`src/rtl/status_mon_pkg.sv`:
```
// Shared types and constants for the FP multiplier status checkers.
package status_mon_pkg;

   localparam int ZERO_IDX = 0;
   localparam int INF_IDX  = 1;
   localparam int NAN_IDX  = 2;
   localparam int TINY_IDX = 3;
   localparam int HUGE_IDX = 4;

   localparam logic [7:0] DEFAULT_EXCL_MASK = 8'h1F;

   typedef enum logic [1:0] {
      DISARMED = 2'd0,
      ARMED    = 2'd1,
      FAULT    = 2'd2
   } mon_state_e;

endpackage

```
`src/rtl/excl_popcount_chk.sv`:
```
// Combinational detector: multi is high when more than one bit of vec is set.
module excl_popcount_chk #(
   parameter int W = 8
) (
   input  logic [W-1:0] vec,
   output logic         multi
);

   logic seen_one;

   always_comb begin
      seen_one = 1'b0;
      multi    = 1'b0;
      for (int i = 0; i < W; i++) begin
         if (vec[i]) begin
            if (seen_one) multi = 1'b1;
            seen_one = 1'b1;
         end
      end
   end

endmodule

```
`src/rtl/status_excl_monitor.sv`:
```
// Observational checker for mutually exclusive FP status flags with sticky/count/capture state.
// Optional assertions are compiled in with STATUS_EXCL_MON_SVA_EN.
//
// state    | meaning
// DISARMED | skipping the first ARM_DLY valid samples after reset/clear
// ARMED    | checking samples, no violation seen yet
// FAULT    | at least one violation captured; first_* frozen
module status_excl_monitor
   import status_mon_pkg::*;
#(
   parameter int                  W_STATUS  = 8,
   parameter logic [W_STATUS-1:0] EXCL_MASK = W_STATUS'(DEFAULT_EXCL_MASK),
   parameter int                  CNT_W     = 16,
   parameter int                  ARM_DLY   = 2,
   parameter int                  ALARM_TH  = 1
) (
   input  logic                clk_i,
   input  logic                rst_ni,
   input  logic                status_vld_i,
   input  logic [W_STATUS-1:0] status_i,
   input  logic                clr_i,
   output logic                viol_pulse_o,
   output logic                err_sticky_o,
   output logic                alarm_o,
   output logic [CNT_W-1:0]    viol_cnt_o,
   output logic [W_STATUS-1:0] first_status_o,
   output logic [CNT_W-1:0]    first_time_o,
   output logic [W_STATUS-1:0] seen_mask_o,
   output logic [1:0]          state_o
);

   localparam int               ARM_W      = (ARM_DLY < 1) ? 1 : $clog2(ARM_DLY + 1);
   localparam logic [ARM_W-1:0] ARM_DLY_C  = ARM_W'(ARM_DLY);
   localparam logic [CNT_W-1:0] ALARM_TH_C = CNT_W'(ALARM_TH);
   localparam logic [CNT_W-1:0] CNT_MAX    = {CNT_W{1'b1}};

   mon_state_e          state_q, state_d;
   logic [ARM_W-1:0]    arm_cnt_q, arm_cnt_d, arm_inc;
   logic [CNT_W-1:0]    ts_q, ts_d;
   logic                pulse_q, pulse_d;
   logic                sticky_q, sticky_d;
   logic                alarm_q, alarm_d;
   logic [CNT_W-1:0]    cnt_q, cnt_d;
   logic [W_STATUS-1:0] first_status_q, first_status_d;
   logic [CNT_W-1:0]    first_time_q, first_time_d;
   logic [W_STATUS-1:0] seen_q, seen_d;

   logic [W_STATUS-1:0] stat_m;
   logic                multi;
   logic                chk_en;
   logic                checked;
   logic                viol;

   assign stat_m = status_i & EXCL_MASK;

   excl_popcount_chk #(.W(W_STATUS)) u_popcount (
      .vec   (stat_m),
      .multi (multi)
   );

   // With no arming delay every sample is checked, even the one on the arming edge.
   assign chk_en  = (state_q != DISARMED) || (ARM_DLY == 0);
   assign checked = status_vld_i && chk_en && !clr_i;
   assign viol    = checked && multi;
   assign arm_inc = arm_cnt_q + ARM_W'(1);

   always_comb begin
      state_d        = state_q;
      arm_cnt_d      = arm_cnt_q;
      ts_d           = ts_q + CNT_W'(1);
      pulse_d        = viol;
      sticky_d       = sticky_q;
      cnt_d          = cnt_q;
      first_status_d = first_status_q;
      first_time_d   = first_time_q;
      seen_d         = seen_q;

      if (clr_i) begin
         state_d        = DISARMED;
         arm_cnt_d      = '0;
         sticky_d       = 1'b0;
         cnt_d          = '0;
         first_status_d = '0;
         first_time_d   = '0;
         seen_d         = '0;
      end else begin
         if (checked) seen_d = seen_q | stat_m;
         if (viol) begin
            sticky_d = 1'b1;
            if (cnt_q != CNT_MAX) cnt_d = cnt_q + CNT_W'(1);
            if (!sticky_q) begin
               first_status_d = status_i;
               first_time_d   = ts_q;
            end
            state_d = FAULT;
         end else if (state_q == DISARMED) begin
            if (ARM_DLY == 0) begin
               state_d = ARMED;
            end else if (status_vld_i) begin
               arm_cnt_d = arm_inc;
               if (arm_inc == ARM_DLY_C) state_d = ARMED;
            end
         end
      end

      alarm_d = (cnt_d >= ALARM_TH_C);
   end

   always_ff @(posedge clk_i or negedge rst_ni) begin
      if (!rst_ni) begin
         state_q        <= DISARMED;
         arm_cnt_q      <= '0;
         ts_q           <= '0;
         pulse_q        <= 1'b0;
         sticky_q       <= 1'b0;
         alarm_q        <= 1'b0;
         cnt_q          <= '0;
         first_status_q <= '0;
         first_time_q   <= '0;
         seen_q         <= '0;
      end else begin
         state_q        <= state_d;
         arm_cnt_q      <= arm_cnt_d;
         ts_q           <= ts_d;
         pulse_q        <= pulse_d;
         sticky_q       <= sticky_d;
         alarm_q        <= alarm_d;
         cnt_q          <= cnt_d;
         first_status_q <= first_status_d;
         first_time_q   <= first_time_d;
         seen_q         <= seen_d;
      end
   end

   assign viol_pulse_o   = pulse_q;
   assign err_sticky_o   = sticky_q;
   assign alarm_o        = alarm_q;
   assign viol_cnt_o     = cnt_q;
   assign first_status_o = first_status_q;
   assign first_time_o   = first_time_q;
   assign seen_mask_o    = seen_q;
   assign state_o        = state_q;

`ifdef STATUS_EXCL_MON_SVA_EN
   for (genvar gi = 0; gi < W_STATUS; gi++) begin : g_pair_i
      for (genvar gj = gi + 1; gj < W_STATUS; gj++) begin : g_pair_j
         if (EXCL_MASK[gi] && EXCL_MASK[gj]) begin : g_chk
            a_excl_pair : assert property (@(posedge clk_i) disable iff (!rst_ni)
               !(checked && status_i[gi] && status_i[gj]))
               else $error("status_excl_monitor: bits %0d and %0d set together", gi, gj);
         end
      end
   end

   a_cnt_monotonic : assert property (@(posedge clk_i) disable iff (!rst_ni)
      !clr_i |=> (cnt_q >= $past(cnt_q)))
      else $error("status_excl_monitor: viol_cnt decreased without clr");
`endif

endmodule

```
`config.mk`:
```
export PLATFORM = asap7
export DESIGN_NAME = status_excl_monitor
export DESIGN_NICKNAME = d
export VERILOG_FILES = /design/src/rtl/status_mon_pkg.sv /design/src/rtl/excl_popcount_chk.sv /design/src/rtl/status_excl_monitor.sv
export SDC_FILE = /design/constraint.sdc
export NUM_CORES = 1
export LEC_CHECK = 0
export BUFFER_PORTS_ARGS = -buffer_cell BUFx4_ASAP7_75t_R
export CORE_MARGIN = 3
export CORE_UTILIZATION = 50
export CORNER = BC
export CTS_BUF_LIST = BUFx4_ASAP7_75t_R BUFx8_ASAP7_75t_R
export DETAILED_ROUTE_END_ITERATION = 6
export GPL_ROUTABILITY_DRIVEN = 1
export PLACE_DENSITY = 0.74
export SLEW_MARGIN = 5
export SYNTH_ARGS = -nofsm -noshare
export SYNTH_HDL_FRONTEND = slang
export SYNTH_SLANG_ARGS = --single-unit
```
`constraint.sdc`:
```
# times in ps, capacitances in fF
create_clock -name clk_i -period 327 [get_ports clk_i]
set_clock_uncertainty 15 [all_clocks]
set_input_delay 16.35 -clock clk_i [delete_from_list [all_inputs] [get_ports clk_i]]
set_output_delay 16.35 -clock clk_i [all_outputs]
set_load 1 [all_outputs]
```
==> results.toml, run 1 <==
[placed_design]
gp_congestion = 0.5154
place_ws_ps = 30.59
port_buffers = 61
dp_hpwl_um = 785.7

[cts]
cts_buffers = 9
cts_tree = "built"
numClockSinks = 68
clockBufferDepth = 2
clockRootBuffer = "BUFx4"
hold_buffers = 23
post-cts-setup-buffer-count = 0
clock_latency_ps = 46
ctsResizeCount = 0
cts.clk_slew.worst_paths_ps = 17
htree_levels = 3

[routing]
routed_wl_um = 1028
post_drt_wl_per_cell_um = 1.890
drt_first_pass_iters = 4
drt-initial-drc-count = 55
vias = 3424
detail_route.drc_violations = 0
viasPerCell = 6.294
final_antenna_net_count = 0

[worst_setup_path]
critPathCaptureType = "flop"
rr_worst_depth = 7
critPathRequiredTime_ps = 353
cp_max_fo = 6
start_kind = "flop"
crit_type = "reg -> reg"
worstPathCellList = "OR4x1 > OR3x1 > OR4x1 > OR5x1 > OA211x2 > OR5x1 > OR4x1"
reg2reg_slack_ps = 25
arrival_ps = 328
r2r-start = "viol_cnt_o[0]"
cp_common_cell = "OR4x1"
crit_buf_inv = 0
rr_endpoint = "alarm_o"
slowest_stage = "DFFASRHQNx1"
cpLargestDelayFamily = "simple AND/OR/NAND/NOR gates"
crit_path_max_incr_delay_ps = 54

[cells_and_area]
final_nets = 481
area_growth_pct = 29.37
drive_gt1_share_pct = 30.59
finalCoreUtilization_pct = 67.27
antenna_cells = 0

[sta]
final_max_slew_viol_count = 0
worstMarginPinSlew_ps = 240.0
hold_violations = 0
timing.hold.ws_ps = 3.066
setup_ws_ps = 25.16
setup_viol = 0
period_needed_ps = 301.8
max_slew_margin_pct = 25.00
fmax_mhz = 3313
fin_crit_sh_pct = 92.31
setup_tns_ps = 0
grt_setup_unrepaired = "no"

[global_route]
gr-total-overflow = 0
grt_max_degree = 69
grt_pass1_vias = 3245
track_usage_pct = 5.147
grt_pass1_wl_um = 1659

[floorplanning]
start_util_pct = 52.00
die_area_um2 = 248.8
die_h_um = 15.77
core_um2 = 91.85
die_w_um = 15.77
ios = 65
rows = 35

[hold_path]
min_from = "status_vld_i"
holdPathEnd = "seen_mask_o[0]"
hold_path.class = "in -> reg"
whs_path_depth = 4

[synth]
synth_cell_types = 28
synth.top_cell.area_share_pct = 53.97
ys_ff_latch = 68
netlist_area_um2 = 47.76
synthFlopType = "DFFASRHQNx1"
avgSynthCellArea_um2 = 0.1516
synthArstFlopShare_pct = 100.0
synth-seq-area-share_pct = 53.97
synthTopCellsByCount = "68 x DFFASRHQNx1, 57 x INVx1, 28 x OR3x1"
synthTopCellsByArea = "DFFASRHQNx1 54%, OAI21x1 5.6%, INVx1 5.2%, OR3x1 5.1%, AO21x1 3.5%"
synth.most_common_cell = "DFFASRHQNx1"
yosys.area.top_type = "DFFASRHQNx1"
ys.warnings.count = 1
syn_inst = 315

[power]
p_leak_nw = 29.77
power_mw = 0.5210
ir_drop_mv = 2.563
powerDensity_nw_per_um2 = 8431

[status]
status = "completed"

[flow_run]
cap_violations = 0
-- per-layer routing --
layer | GRT usage, % | vias up | wire length, um
M6 | 0 | 0 | 0
M1 | - | 1295 | -
M7 | 0 | - | 0
M2 | 10.29 | 1857 | 343
M3 | 10.16 | 230 | 500
M5 | 1.554 | 0 | 36
M4 | 3.186 | 42 | 147
-- how the worst max path moves through the flow --
stage,end,cells after the start,start,slack (ps)
5_1_grt,alarm_o,7,viol_cnt_o[0],21
3_3_place_gp,alarm_o,7,viol_cnt_o[0],34
4_1_cts,alarm_o,7,viol_cnt_o[0],28
2_1_floorplan,ts_q[15],7,ts_q[0],35
3_5_place_dp,alarm_o,7,viol_cnt_o[0],31
6_report,alarm_o,7,viol_cnt_o[0],25
-- cell usage in the layout, fill, tap and decap left out, drive strengths merged --
cell and n:
TIELO 3, OR2 5, AND5 2, NAND2 6, AOI221 2, XOR2 10, OR4 15, AOI21 1
AO32 1, OA211 5, TIEHI 68, AOI211 5, OAI21 23, OA21 3, BUF 103, NOR2 4
DFFASRHQN 68, AND4 5, AND3 14, AO22 2, OR3 28, XNOR2 3, INV 60, AND2 13
AO21 19, AO221 1, OR5 5
-- worst min-delay path, cell delays in order --
cell    delay [ps]
BUFx4           17
AND3x1          16
AO21x1          15
AND2x2          13
-- flip-flops by register name, summed over array words and instances (netlist names) --
register and cells:
viol_cnt_o 16, state_o 2, ts_q 16, seen_mask_o 5
alarm_o 1, first_time_o 16, err_sticky_o 1, first_status_o 8
arm_cnt_q 2, viol_pulse_o 1
-- stage by stage --
stage / cells / cell area, um^2
floorplan: 384 / 50.78
global placement: 505 / 58.39
detailed placement: 505 / 58.39
CTS: 544 / 61.79
global route: 544 / 61.79
finish: 544 / 61.79
-- cell type report --
type | instances | area (um^2)
clock buffer | 13 | 1.473
clock inverter | 3 | 0.2479
fill | 500 | 30.06
inverter | 57 | 2.493
multi-input combinational | 172 | 18.23
sequential | 68 | 25.78
tap | 70 | 2.041
tie | 71 | 3.106
timing repair buffer | 90 | 8.427
-- power breakdown --
group / leakage (nW) / internal [mW] / total (mW) / switching, mW
logic: 21.4 / 0.0411 / 0.0886 / 0.0474
clock network: 1.32 / 0.112 / 0.225 / 0.112
registers: 7.03 / 0.201 / 0.208 / 0.00634
-- logic make-up (layout without fill, tap and decap cells) --
| group | Yosys count | in the layout | synth area share, % |
|---|---|---|---|
| AOI/OAI and AO/OA | 62 | 62 | 14.99 |
| xor gates and xnor gates | 13 | 13 | 4.365 |
| other | 2 | 71 | 0.1832 |
| buffers and inverters | 73 | 163 | 7.692 |
| DFF | 68 | 68 | 53.97 |
| and+or+nand+nor | 97 | 97 | 18.80 |
Note: power is estimated with default switching activity, not from simulation.
==> run 2: changes to the inputs <==
Settings changed: PLACE_DENSITY 0.74 to 0.73, SYNTH_HIERARCHICAL set to 1, SYNTH_MINIMUM_KEEP_SIZE set to 0.
==> run 2 against run 1 <==
Compared with the run above: design area up 7.7%; worst hold slack worse by 0.79 ps; synthesized cell count up 11%; largest cell class unchanged; highest routed layer unchanged; utilization up 0.18 points; clock power down 4%; critical path depth down 1; largest power group unchanged.
==> results.toml, run 2 <==
[placed_design]
gp_congestion = 0.5307
port_buffers = 61
dp_hpwl_um = 835.6
place_inst = 547

[cells_and_area]
area_growth_pct = 27.69
antenna_cells = 0
fin_cells = 590
drive_gt1_share_pct = 32.63
final_nets = 525
layout_commonest_cell = "BUFx4"
final_cell_mix = "70 x BUFx4, 68 x DFFASRHQNx1, 68 x TIEHIx1"

[synth]
ys_ff_latch = 68
synth_cell_types = 34
yosys.area.top_type = "DFFASRHQNx1"
avgSynthCellArea_um2 = 0.1489
synth_compound_area_share_pct = 18.29
synth-simple-area-share_pct = 18.63
synth.top_cell.area_share_pct = 49.45
synthFlopType = "DFFASRHQNx1"
ys.warnings.count = 33
synthArstFlopShare_pct = 100.0
synthAdderAreaFrac_pct = 0
syn_inst = 350
synthXorXnorAreaFrac_pct = 5.231
netlist_area_um2 = 52.12
synth-seq-area-share_pct = 49.45
synth_comb_area_leader = "simple AND/OR/NAND/NOR gates"
synthTopCellsByArea = "DFFASRHQNx1 49%, OAI21x1 5.4%, INVx1 4.8%, AO21x1 4.2%, OR3x1 4.2%"
synth.most_common_cell = "DFFASRHQNx1"
synthTopCellsByCount = "68 x DFFASRHQNx1, 57 x INVx1, 25 x AO21x1, 25 x OR3x1, 24 x OAI21x1"

[power]
p_leak_nw = 32.49
power_frac_clock_pct = 41.3
p_switching_mw = 0.1840
power_mw = 0.5266
p_int_mw = 0.3426
ir_drop_mv = 3.044
switching_share_pct = 34.94
comb_power_share_pct = 18.8
powerDensity_nw_per_um2 = 7913
seq_power_share_pct = 39.9

[floorplanning]
start_util_pct = 52.82
die_w_um = 16.21
die_h_um = 16.21
ios = 65
die_area_um2 = 262.8
core_um2 = 98.68
rows = 36

[global_route]
track_usage_pct = 5.054
grt_pass1_vias = 3449
grt_max_degree = 69
gr-total-overflow = 0
grt_pass1_wl_um = 1743

[routing]
final_antenna_net_count = 0
detail_route.drc_violations = 0
post_drt_wl_per_cell_um = 1.890
routed_wl_um = 1115
drt-initial-drc-count = 76
viasPerCell = 6.358
vias = 3751
drt_first_pass_iters = 3

[sta]
period_needed_ps = 291.2
grt_setup_unrepaired = "no"
hold_violations = 0
fmax_mhz = 3434
final_max_slew_viol_count = 0
fin_crit_sh_pct = 89.04
max_slew_margin_pct = 29.41
worstMarginPinSlew_ps = 225.9
setup_tns_ps = 0
setup_viol = 0

[cts]
numClockSinks = 68
cts.clk_slew.worst_paths_ps = 21
clock_latency_ps = 47
clockBufferDepth = 2
cts_buffers = 9
htree_levels = 3
clockRootBuffer = "BUFx4"
cts_tree = "built"

[hold_path]
hold_path.class = "in -> reg"

[worst_setup_path]
cp_max_fo = 6
critPathRequiredTime_ps = 345
crit_type = "reg -> reg"
critPathCaptureType = "flop"
start_kind = "flop"
arrival_ps = 309

[status]
status = "completed"

[flow_run]
cap_violations = 0
[run 2: changes by cell type in the layout (fill, tap and decap cells not counted), sizes merged, moves of 5 or more]
cell	change
TIELO	+11
OA21	+7
AO21	+6
OR4	+5
[run 2: worst max-delay path, cell delays in order, from the launching register on]
cell,delay [ps]
DFFASRHQNx1,58
OR5x1,48
OR5x1,48
OR4x1,34
OR2x2,22
OR3x1,25
XOR2x2,26
[run 2: logic make-up after synthesis]
logic type | Yosys count
AOI/OAI and AO/OA | 80
xor gates and xnor gates | 17
and+or+nand+nor | 103
other | 2
DFF | 68
buffers and inverters | 80
[run 2: layout make-up]
cell class                      count  area, um^2
Fill cell                         552       32.12
Clock inverter                      6      0.7582
Multi-Input combinational cell    200       21.97
Clock buffer                       10       1.094
Sequential cell                    68       25.78
Timing Repair Buffer               94       8.719
Tie cell                           82       3.587
Inverter                           58       2.552
Tap cell                           72       2.100
[run 2: power groups by stage]
stage                     sequential (mW)  combinational [mW]  clock [mW]
after floorplan                     0.215              0.0574           0
after global placement              0.216              0.0916           0
after detailed placement            0.216              0.0920           0
after CTS                           0.211              0.0998       0.220
after global routing                0.211               0.105       0.230
final                               0.210              0.0989       0.217
[run 2: path summary, 6_finish.rpt]
| path | slack (ps) | depth (start not counted) | end | startpoint |
|---|---|---|---|---|
| max | 36 | 6 | ts_q[15] | ts_q[0] |
| min | 2 | 5 | first_status_o[5] | status_i[5] |
| max reg2reg | 36 | 6 | ts_q[15] | ts_q[0] |
| min reg2reg | 23 | 1 | first_time_o[9] | first_time_o[9] |
| max in group asynchronous | 227 | 3 | viol_cnt_o[15] | rst_ni |
| min in group asynchronous | 20 | 3 | first_status_o[6] | rst_ni |
[run 2: per-layer routing]
metal	up-vias	wire length [um]	track usage, %
M4	42	126	2.327
M7	-	0	0
M1	1429	-	-
M2	2046	395	10.67
M6	0	0	0
M5	0	57	1.776
M3	234	536	9.903
[run 2: repair_timing]
| item | 4_1_cts | 5_1_grt |
|---|---|---|
| resized for setup | 0 | 0 |
| setup buffers | 0 | 0 |
| hold buffers | 27 | 0 |
| setup endpoints to repair | 0 | 0 |
| hold endpoints to repair | 100 | 0 |
[run 2: metrics by stage]
step,hold slack [ps],util [%],instance area (um^2),worst slack [ps]
2_1_floorplan,-15.55,-,55.62,52.16
3_3_place_gp,23.00,63.58,62.74,40.36
3_5_place_dp,23.20,63.58,62.74,39.16
4_1_cts,2.354,67.45,66.56,35.78
5_1_grt,0.8181,67.45,66.56,30.19
6_report,2.276,67.45,66.56,35.84
